<file path="config.mk">
export PLATFORM = ihp-sg13g2
export DESIGN_NAME = fetch_sequencer
export DESIGN_NICKNAME = d
export VERILOG_FILES = /design/src/rtl/fetch_sequencer.sv
export SDC_FILE = /design/constraint.sdc
export NUM_CORES = 1
export LEC_CHECK = 0
export BUFFER_PORTS_ARGS = -buffer_cell sg13g2_buf_2
export CAP_MARGIN = 20
export CORE_MARGIN = 18
export CORE_UTILIZATION = 45
export CTS_CLUSTER_DIAMETER = 80
export DETAILED_ROUTE_END_ITERATION = 7
export GPL_ROUTABILITY_DRIVEN = 0
export GPL_TIMING_DRIVEN = 0
export MAX_ROUTING_LAYER = Metal4
export PLACE_DENSITY = 0.77
export SLEW_MARGIN = 5
export SYNTH_ARGS = -nofsm -noshare
export SYNTH_HDL_FRONTEND = slang
export SYNTH_SLANG_ARGS = --single-unit
</file>
<file path="constraint.sdc">
create_clock -name clk -period 2.4 [get_ports clk]
set_input_delay 0.24 -clock clk [delete_from_list [all_inputs] [get_ports clk]]
set_output_delay 0.24 -clock clk [all_outputs]
set_load 0.005 [all_outputs]
</file>
<file path="src/rtl/fetch_sequencer.sv">
// Instruction-fetch controller: fetches the word at pc over a req/ack port, hands it to
// decode over valid/ready, and drives the program counter's pc_inc/pc_load strobes.
module fetch_sequencer #(
  parameter int ADDR_W  = 16,
  parameter int DATA_W  = 16,
  parameter int TIMEOUT = 255
) (
  input  logic              clk,
  input  logic              rst_n,
  input  logic              run,
  input  logic              halt_req,
  input  logic [ADDR_W-1:0] pc,
  output logic              pc_inc,
  output logic              pc_load,
  output logic [ADDR_W-1:0] pc_d,
  output logic              mem_req,
  output logic [ADDR_W-1:0] mem_addr,
  input  logic              mem_ack,
  input  logic [DATA_W-1:0] mem_rdata,
  output logic              instr_valid,
  output logic [DATA_W-1:0] instr,
  input  logic              instr_ready,
  input  logic              redirect,
  input  logic [ADDR_W-1:0] redirect_addr,
  output logic              busy,
  output logic              fault
);

  typedef enum logic [1:0] {
    S_IDLE,
    S_REQ,
    S_ISSUE,
    S_FAULT
  } state_e;

  localparam int               TO_W    = (TIMEOUT > 0) ? $clog2(TIMEOUT + 1) : 1;
  localparam logic [TO_W-1:0]  TO_LAST = TO_W'((TIMEOUT > 0) ? TIMEOUT - 1 : 0);

  state_e            state_q;
  logic              pend_q;
  logic [ADDR_W-1:0] pend_addr_q;
  logic [DATA_W-1:0] instr_q;
  logic [TO_W-1:0]   to_cnt_q;

  assign mem_addr    = pc;
  assign mem_req     = (state_q == S_REQ);
  assign instr_valid = (state_q == S_ISSUE);
  assign fault       = (state_q == S_FAULT);
  assign busy        = (state_q != S_IDLE);
  assign instr       = instr_q;

  // PC strobes must act in the cycle of the event, so they are decoded, not registered.
  // NOTE: every output gets a default first so no path through the case infers a latch.
  always_comb begin
    pc_inc  = 1'b0;
    pc_load = 1'b0;
    pc_d    = redirect_addr;
    unique case (state_q)
      S_IDLE:  pc_load = redirect;
      S_REQ: begin
        if (mem_ack) begin
          if (redirect || pend_q) begin
            pc_load = 1'b1;
            if (!redirect) pc_d = pend_addr_q;
          end else begin
            pc_inc = 1'b1;
          end
        end
      end
      S_ISSUE: pc_load = redirect;
      S_FAULT: ;
      default: ;
    endcase
  end

  // NOTE: sequential state uses non-blocking assignments so every flop samples pre-edge values.
  always_ff @(posedge clk or negedge rst_n) begin
    if (!rst_n) begin
      state_q     <= S_IDLE;
      pend_q      <= 1'b0;
      pend_addr_q <= '0;
      instr_q     <= '0;
      to_cnt_q    <= '0;
    end else begin
      unique case (state_q)
        S_IDLE: begin
          if (!redirect && run && !halt_req) begin
            state_q  <= S_REQ;
            to_cnt_q <= '0;
          end
        end
        S_REQ: begin
          if (mem_ack) begin
            pend_q   <= 1'b0;
            to_cnt_q <= '0;
            // A redirect seen during or before the ack drops this word and refetches.
            if (!(redirect || pend_q)) begin
              instr_q <= mem_rdata;
              state_q <= S_ISSUE;
            end
          end else begin
            if (redirect) begin
              pend_q      <= 1'b1;
              pend_addr_q <= redirect_addr;
            end
            if ((TIMEOUT != 0) && (to_cnt_q == TO_LAST)) begin
              state_q <= S_FAULT;
            end else begin
              to_cnt_q <= to_cnt_q + 1'b1;
            end
          end
        end
        S_ISSUE: begin
          if (redirect) begin
            state_q  <= S_REQ;
            to_cnt_q <= '0;
          end else if (instr_ready) begin
            state_q  <= (halt_req || !run) ? S_IDLE : S_REQ;
            to_cnt_q <= '0;
          end
        end
        S_FAULT: ;
        default: state_q <= S_IDLE;
      endcase
    end
  end

endmodule
</file>
* Word-level counts from Yosys, hierarchy flattened
Index checks and enable logic that the tools add are counted. Widths: inputs -> output; s select.
Operators by class: mux-type cells 26, div/mod/pow operators 0, equal/unequal tests 9, add/sub/neg operators 1, shift operators 0, bitwise logic cells 2, reduce and logical (&&, ||, !) cells 17, $lt $le $gt $ge 0, multipliers 0
Operators by type and width (count):
- $mux 16 | 4
- $mux 8 | 5
- $pmux 8 s3 | 1
- $mux 2 | 6
- $add 8x1->8 const B | 1
- $eq 8x8->1 const B | 1
- $mux 1 | 8
- $ne 3x1->1 const B | 2
- $ne 3x3->1 const B | 2
- $pmux 2 s3 | 1
- $reduce_and 5->1 | 1
- $eq 2x2->1 const B | 2
- $reduce_and 2->1 | 2
- $reduce_and 4->1 | 1
- $reduce_bool 2->1 | 2
- $logic_not 1->1 | 3
- $reduce_and 3->1 | 1
- $reduce_bool 3->1 | 1
- $eq 2x1->1 const B | 1
- $logic_and 1x1->1 | 2
- $logic_not 2->1 | 1
- $logic_or 1x1->1 | 2
- $ne 2x2->1 const B | 1
- $not 1->1 | 2
- 2 further kinds | 2
Storage, ports and cells: word-level logic and storage cells 60, memory bits (read-only) 0, memory bits (writable) 0, bits of input ports 55, bits in latches 0, bits in registers 43, memories kept 0

* Longest topological paths before layout
Gate-level depths: netlist of run 1.
depth in word-level cells 6, mapped depth 7, mapped depth without buffers 5

* Least setup slack after synthesis of run 1
OpenSTA, ideal clock, no wires.
path kind register to output, start reg state_q[0], end out pc_d[10], path slack 1.131 ns, buffers on the path 2, data arrival time 1.029 ns, cell stages (with the launch flop) 6, cells stage by stage dfrbpq_1 > buf_8 > nand3b_1 > nor3_2 > buf_8 > mux2_1
Between the ends: cells in the longest elaborated chain, start to end 2
RTL lines:
- start, declared | RTL line 39 | state_e state_q;
- start signal, assigned | RTL line 118 | state_q <= (halt_req || !run) ? S_IDLE : S_REQ;
- $eq 2x1->1 | RTL line 58 | unique case (state_q)
- $mux 16 | RTL line 58
- end, declared | RTL line 15 | output logic [ADDR_W-1:0] pc_d,
No other way between the ends.

* Worst setup path in the final report of run 1
start reg state_q[0], end out pc_inc
Between the ends: cells in the longest elaborated chain, start to end 2
RTL lines:
- $eq 2x1->1 | RTL line 58
- $mux 1 | RTL line 58
- end, declared | RTL line 13 | output logic pc_inc,
No other way between the ends.

==> results by group, run 1 <==
Place
  • Port Buffers: between 90 and 100
  • Detailed Place HPWL: 6880 µm
  • Placed Instances: about 290

Synthesis
  • Sequential-to-total area share from yosys stat: 54.4%
  • Syn nets: 240
  • Synthesis-stage register bit count: 43
  • Syn_area_per_cell: 20.9 µm²
  • Post-synth top flop: dfrbpq_1
  • Synth warn: 1
  • Syn Std Cell Area: 3870 µm²
  • Synth cell types: 27
  • Mapped Cells: 185

Timing
  • Max-Slew Margin vs Limit: about 84%
  • TNS Setup: 0 ns
  • Final Hold Viols: 0
  • Unrepaired setup endpoints after global routing: no
  • Min cycle time layout: between 2 and 2.5 ns
  • Worst-margin pin slew: 0.394 ns
  • Final Cycle Share: 86.0%
  • Setup violators final: 0
  • Fin. max-slew vios: 0
  • Max Fclk: 485 MHz
  • Final clock skew: 0.00652 ns
  • Pins over their fanout limit: 0

GRT
  • Vias in the first global route: 1897
  • Gr busiest metal: Metal2
  • Metal4 Usage GRT: 0%
  • Largest net degree at the start of global routing: 9
  • Metal3 usage in global routing: 11.7%
  • Metal2 usage: 17.5%
  • Tot GR Track Use: 9.91%
  • First-pass GRT wire length: 12700 µm
  • Gr ovfl total: 0
  • Antenna violations before repair: 0

Power
  • Comb pwr share: 22.2%
  • Cell-internal power: 1.83 mW
  • Worst VDD drop: roughly 0.0030 V
  • Sw frac: approximately a fifth
  • P_leak: 249 nW
  • NetSw: around 460 µW
  • Pwr/cell area: roughly 460 nW/µm²
  • Seq pwr share: between 60 and 70%
  • Clock Power Share: 13.3%

Setup path
  • Critical Path Start: state_q[0]$_DFFE_PN0P_
  • WP data arrival: 1.82 ns
  • Max stage delay on crit path: 0.39 ns
  • Worst Setup Start Kind: flip-flop
  • Reg2reg start: state_q[0]$_DFFE_PN0P_
  • Crit Path Max Fanout: 8
  • Worst EP required: 2.16 ns
  • CP Capture Type: primary output
  • CP max-delay cell: nor3_2
  • CP Class: reg -> out
  • Crit-path cells: buf_8, buf_1, nand3b_1, nor3_2, buf_8, buf_1, buf_2

Floorplanning
  • Chip width: 129 µm
  • Die area: 16600 µm²
  • Die height: 129 µm
  • Tapcell Cnt: 0
  • Rows: 24
  • I/O pins: 109
  • Starting Density: 46.3%
  • Core area: around 8400 µm²

CTS
  • Clock buffer depth: 2
  • Hold-fix buffer count after cts: 0
  • CTS buffer count: 9
  • Htree depth: 3
  • # resized after CTS: 0
  • Clock transition at the registers of the reported paths: 0.05 ns
  • TritonCTS clock tree: done
  • # clock sinks: 43
  • Root Driver: buf_4
  • Worst skew pair latency: about 0.23 ns
  • Setup Fix Bufs, Post-CTS: 0

Final layout
  • Fin nets: roughly 360
  • Layout Cells excl Fill: 307
  • Fin util: 59.6%
  • N_diodes: 0
  • Share of cells above drive strength 1: 37.5%
  • Syn-to-layout area delta: 28.6%

Run
  • Max Cap Viol: 0

Detailed routing
  • # DRC: 0
  • Wire per inst: 27.4 µm
  • Post-Route WL: ~8400 µm
  • DRT iter0 DRCs: 125
  • Initial DRT Pass Iterations: 4
  • Via count: 1709
  • Vias per Instance: 5.57
  • Post-DRT Antenna Nets: 0

Hold path
  • Worst Min Path Start: mem_ack
  • Worst min path class: in -> reg

Status
  • Status: completed
placed cells by master, fill, tap and decap left out, types with 2 or more instances in the layout:
| cell type | instances |
|---|---|
| buf_2 | 93 |
| dfrbpq_1 | 43 |
| mux2_1 | 41 |
| buf_1 | 37 |
| a21oi_1 | 12 |
| inv_1 | 10 |
| buf_4 | 9 |
| nand2_1 | 8 |
| mux2_2 | 7 |
| o21ai_1 | 6 |
| nand2b_1 | 5 |
| nand4_1 | 4 |
| a21o_1 | 4 |
| buf_8 | 3 |
| nor2b_1 | 3 |
| and2_1 | 3 |
| nor2_1 | 3 |
| nor3_1 | 3 |
| nor3_2 | 2 |
| nand3_1 | 2 |
| a22oi_1 | 2 |
power by group through the flow:
stage | Clock [mW] | Combinational [mW] | Sequential [mW]
2_1_floorplan | 0 | 0.280 | 1.47
3_3_place_gp | 0 | 0.493 | 1.47
3_5_place_dp | 0 | 0.519 | 1.49
4_1_cts | 0.314 | 0.519 | 1.48
5_1_grt | 0.341 | 0.565 | 1.50
6_report | 0.306 | 0.509 | 1.48
cell families after synthesis:
logic type,share of synthesized area (%)
AO/OA/AOI/OAI,6.46
AND/OR/NAND/NOR,9.60
buffers and inverters,6.74
multiplexers,22.8
flip-flops,54.4
critical path: cells and delay by family, from the launching register on:
kind / cells / cell delay, ns
flip-flops: 1 / 0.19
AND/OR/NAND/NOR: 2 / 0.67
buffers and inverters: 5 / 0.73
final timing paths:
kind | end | slack [ns] | cells past startpoint
max | pc_inc | 0.34 | 7
min | pend_q$_DFFE_PN0P_ | 0.20 | 2
max reg2reg | instr[14]$_DFFE_PN0P_ | 0.61 | 7
min reg2reg | pend_addr_q[10]$_DFFE_PN0P_ | 0.32 | 1
max in group asynchronous | pend_addr_q[13]$_DFFE_PN0P_ | 1.76 | 3
min in group asynchronous | to_cnt_q[5]$_DFFE_PN0P_ | 0.31 | 2
sequential cells by signal (all words and copies together), names as in the netlist:
name / count
state_q: 2
instr: 16
pend_addr_q: 16
to_cnt_q: 8
pend_q: 1
routing by layer:
layer | vias up | part of all wire, % | wire length, µm
Metal5 | - | 0 | 0
Metal4 | 0 | 1.2 | 98
Metal3 | 20 | 49 | 4110
Metal1 | 917 | - | -
Metal2 | 772 | 50 | 4220
area by class of cell:
type                       instances  area, µm²
multi-input combinational        112       1510
inverter                           5       27.2
fill                             412       3380
buffer                            25        234
timing repair buffer             108        949
clock inverter                     5       27.2
clock buffer                       9        131
sequential                        43       2110
synthesized netlist by cell type (2+ instances only):
library cell	n	area share, %
dfrbpq_1	43	54
mux2_1	41	19
buf_1	20	3.7
a21oi_1	12	2.8
nand2_1	8	1.5
mux2_2	7	3.6
o21ai_1	6	1.4
inv_1	5	0.70
nand2b_1	5	1.2
a21o_1	4	1.3
nand4_1	4	1.1
and2_1	3	0.70
buf_8	3	1.8
nor2_1	3	0.56
nor2b_1	3	0.70
nor3_1	3	0.70
a22oi_1	2	0.56
buf_2	2	0.47
nand3_1	2	0.47
nor3_2	2	0.84
metrics by stage:
stage | setup WS (ns) | power, mW | hold WS, ns | area, µm²
finish | 0.337 | 2.29 | 0.197 | 4980
global route | 0.144 | 2.41 | 0.178 | 4980
CTS | 0.144 | 2.31 | 0.191 | 4970
detailed placement | 0.408 | 2.01 | 0.311 | 4820
global placement | 0.766 | 1.97 | 0.308 | 4700
floorplan | 1.13 | 1.75 | 0.298 | 3870
No activity file was read; power rests on OpenSTA's default activity.
==> run 2, diff against run 1 <==
- ABC_AREA: not set -> 1
- HOLD_SLACK_MARGIN: not set -> 0.05
- PLACE_DENSITY: 0.77 -> 0.74
==> run 2 against run 1 <==
  * Clock power about the same
  * Non-clock buffer count increased by 3
  * Worst setup slack improved by 0.10 ns
  * Critical path type unchanged
  * Largest cell class unchanged
==> results by group, run 2 <==
Final layout
  • Commonest non-fill, non-tap cell in the layout: buf_2
  • Commonest non-fill, non-tap cells in the layout: buf_2, nand2_1, dfrbpq_1
  • Syn-to-layout area delta: 24.8%
  • N_diodes: 0
  • Share of cells above drive strength 1: 32.3%
  • Fin util: 57.2%
  • Fin nets: 458

Floorplanning
  • I/O pins: approximately 110
  • Rows: 26
  • Die area: 18400 µm²
  • Chip width: 136 µm
  • Core area: a little under 10000 µm²
  • Starting Density: a little under half
  • Tapcell Cnt: 0
  • Die height: 136 µm

Synthesis
  • Post-synth top flop: dfrbpq_1
  • Synth top area share: 47.3%
  • Syn nets: 339
  • Synth warn: 1
  • Mapped Cells: approximately 280
  • Largest cells by area after synthesis: dfrbpq_1, nand2_1, mux2_1
  • Synth cell count leaders: nand2_1, dfrbpq_1, o21ai_1, inv_1, mux2_1
  • Sequential-to-total area share from yosys stat: 47.3%
  • Synth cell types: 23
  • Syn Std Cell Area: around 4500 µm²
  • Cell taking the most area after synthesis: dfrbpq_1
  • Synthesis-stage register bit count: 43
  • Syn_area_per_cell: about 16 µm²
  • Cell with the most instances after synthesis: nand2_1

Timing
  • Fin. max-slew vios: 0
  • Unrepaired setup endpoints after global routing: no
  • Max Fclk: 511 MHz
  • Final clock skew: 0.00469 ns
  • Min cycle time layout: 1.96 ns
  • Final worst setup slack: 0.441 ns
  • Worst-margin pin slew: approximately 0.24 ns
  • Max-Slew Margin vs Limit: 90.5%
  • Final Hold Viols: 0
  • Pins over their fanout limit: 0
  • Final Cycle Share: between 80% and 90%
  • TNS Setup: 0 ns
  • Setup violators final: 0

Setup path
  • Worst Setup Start Kind: flip-flop
  • Worst EP required: around 2.2 ns
  • Max stage delay on crit path: 0.26 ns
  • Reg2reg start: state_q[0]$_DFFE_PN0P_
  • FF-to-FF setup slack: 0.99 ns
  • R2R depth: 8
  • CP Class: reg -> out
  • CP Capture Type: primary output
  • CP max-delay cell: dfrbpq_1
  • Reg2reg end: pend_addr_q[2]$_DFFE_PN0P_
  • Crit Path Max Fanout: 8
  • WP data arrival: ~1.7 ns
  • Crit-path cells: nand2_2, inv_4, nand2_2, nor2_2, buf_8, buf_1, buf_8, buf_1, mux2_1, buf_2

Power
  • P_leak: 291 nW
  • Worst VDD drop: 0.00437 V
  • Pwr/cell area: 469 nW/µm²

Detailed routing
  • Initial DRT Pass Iterations: 4
  • Wire per inst: 22.8 µm
  • DRT iter0 DRCs: 97
  • Via count: 2090
  • # DRC: 0
  • Vias per Instance: just over 5
  • Post-DRT Antenna Nets: 0
  • Post-Route WL: 9240 µm

Hold path
  • Worst Min Path Start: mem_rdata[12]
  • Sink of the worst hold path: instr[12]$_DFFE_PN0P_
  • Worst min path class: in -> reg
  • Hold depth: 2

Status
  • Status: completed

GRT
  • Vias in the first global route: 2266
  • Antenna violations before repair: 0
  • Tot GR Track Use: 9.74%
  • Gr ovfl total: 0
  • First-pass GRT wire length: between 10000 and 15000 µm
  • Largest net degree at the start of global routing: 9

CTS
  • TritonCTS clock tree: done
  • # resized after CTS: 0
  • Clock buffer depth: 2
  • Hold-fix buffer count after cts: 0
  • Htree depth: 3
  • Root Driver: buf_4
  • Worst skew pair latency: approximately 0.23 ns
  • Setup Fix Bufs, Post-CTS: 0
  • CTS buffer count: 9
  • Clock transition at the registers of the reported paths: 0.05 ns
  • # clock sinks: 43

Place
  • Detailed Place HPWL: 7680 µm
  • Port Buffers: between 90 and 100
  • Worst slack, placed: 0.672 ns

Run
  • Max Cap Viol: 0
==> run 2: metrics by stage <==
stage	total power [mW]	area (µm²)	hold WS (ns)	instances
after global placement	2.28	5280	0.291	375
final	2.61	5560	0.204	406
after global routing	2.77	5560	0.187	406
after floorplan	1.97	4460	0.276	284
after CTS	2.63	5560	0.194	406
after detailed placement	2.32	5410	0.294	392
==> run 2: logic make-up after synthesis <==
kind of cell	synth area share (%)
DFF	47.3
and+or+nand+nor	18.7
AOI/OAI and AO/OA	8.96
buffers and inverters	11.7
muxes	13.3
==> run 2: per-layer routing <==
layer	wire, µm	vias to the layer above	part of all wire (%)	track usage, %
Metal1	-	1171	-	-
Metal2	5180	897	56	17.9
Metal4	89	0	0.96	0
Metal3	3970	22	43	11.0
Metal5	0	-	0	-
==> run 2: worst max path at each step <==
stage                     slack [ns]  cells after the start        to              startpoint
after global routing            0.26                     10   pc_d[7]  state_q[0]$_DFFE_PN0P_
after CTS                       0.41                     10   pc_d[7]  state_q[0]$_DFFE_PN0P_
after global placement          1.18                      8   pc_d[7]  state_q[0]$_DFFE_PN0P_
after floorplan                 1.35                      7  pc_d[10]  state_q[0]$_DFFE_PN0P_
final                           0.44                     10   pc_d[7]  state_q[0]$_DFFE_PN0P_
after detailed placement        0.67                     10   pc_d[7]  state_q[0]$_DFFE_PN0P_
==> run 2: report_power, final <==
| group | switching (mW) | internal (mW) |
|---|---|---|
| Combinational | 0.405 | 0.440 |
| Clock | 0.163 | 0.144 |
| Sequential | 0.0879 | 1.37 |
| Total | 0.655 | 1.95 |
==> run 2: final cells by class <==
| type | count | area (µm²) |
|---|---|---|
| fillers | 549 | 4150 |
| flip-flops and latches | 43 | 2110 |
| multi-input cells | 181 | 1830 |
| repair buffers | 108 | 949 |
| plain buffers | 28 | 334 |
| inverters | 32 | 189 |
| clock buffers | 9 | 131 |
| clock inverters | 5 | 27.2 |
==> run 2: critical path, delay by kind of cell, from the launching register on <==
family,cells,cell delay (ns)
buffers and inverters,6,0.76
multiplexers,1,0.22
AND/OR/NAND/NOR,3,0.25
flip-flops,1,0.26
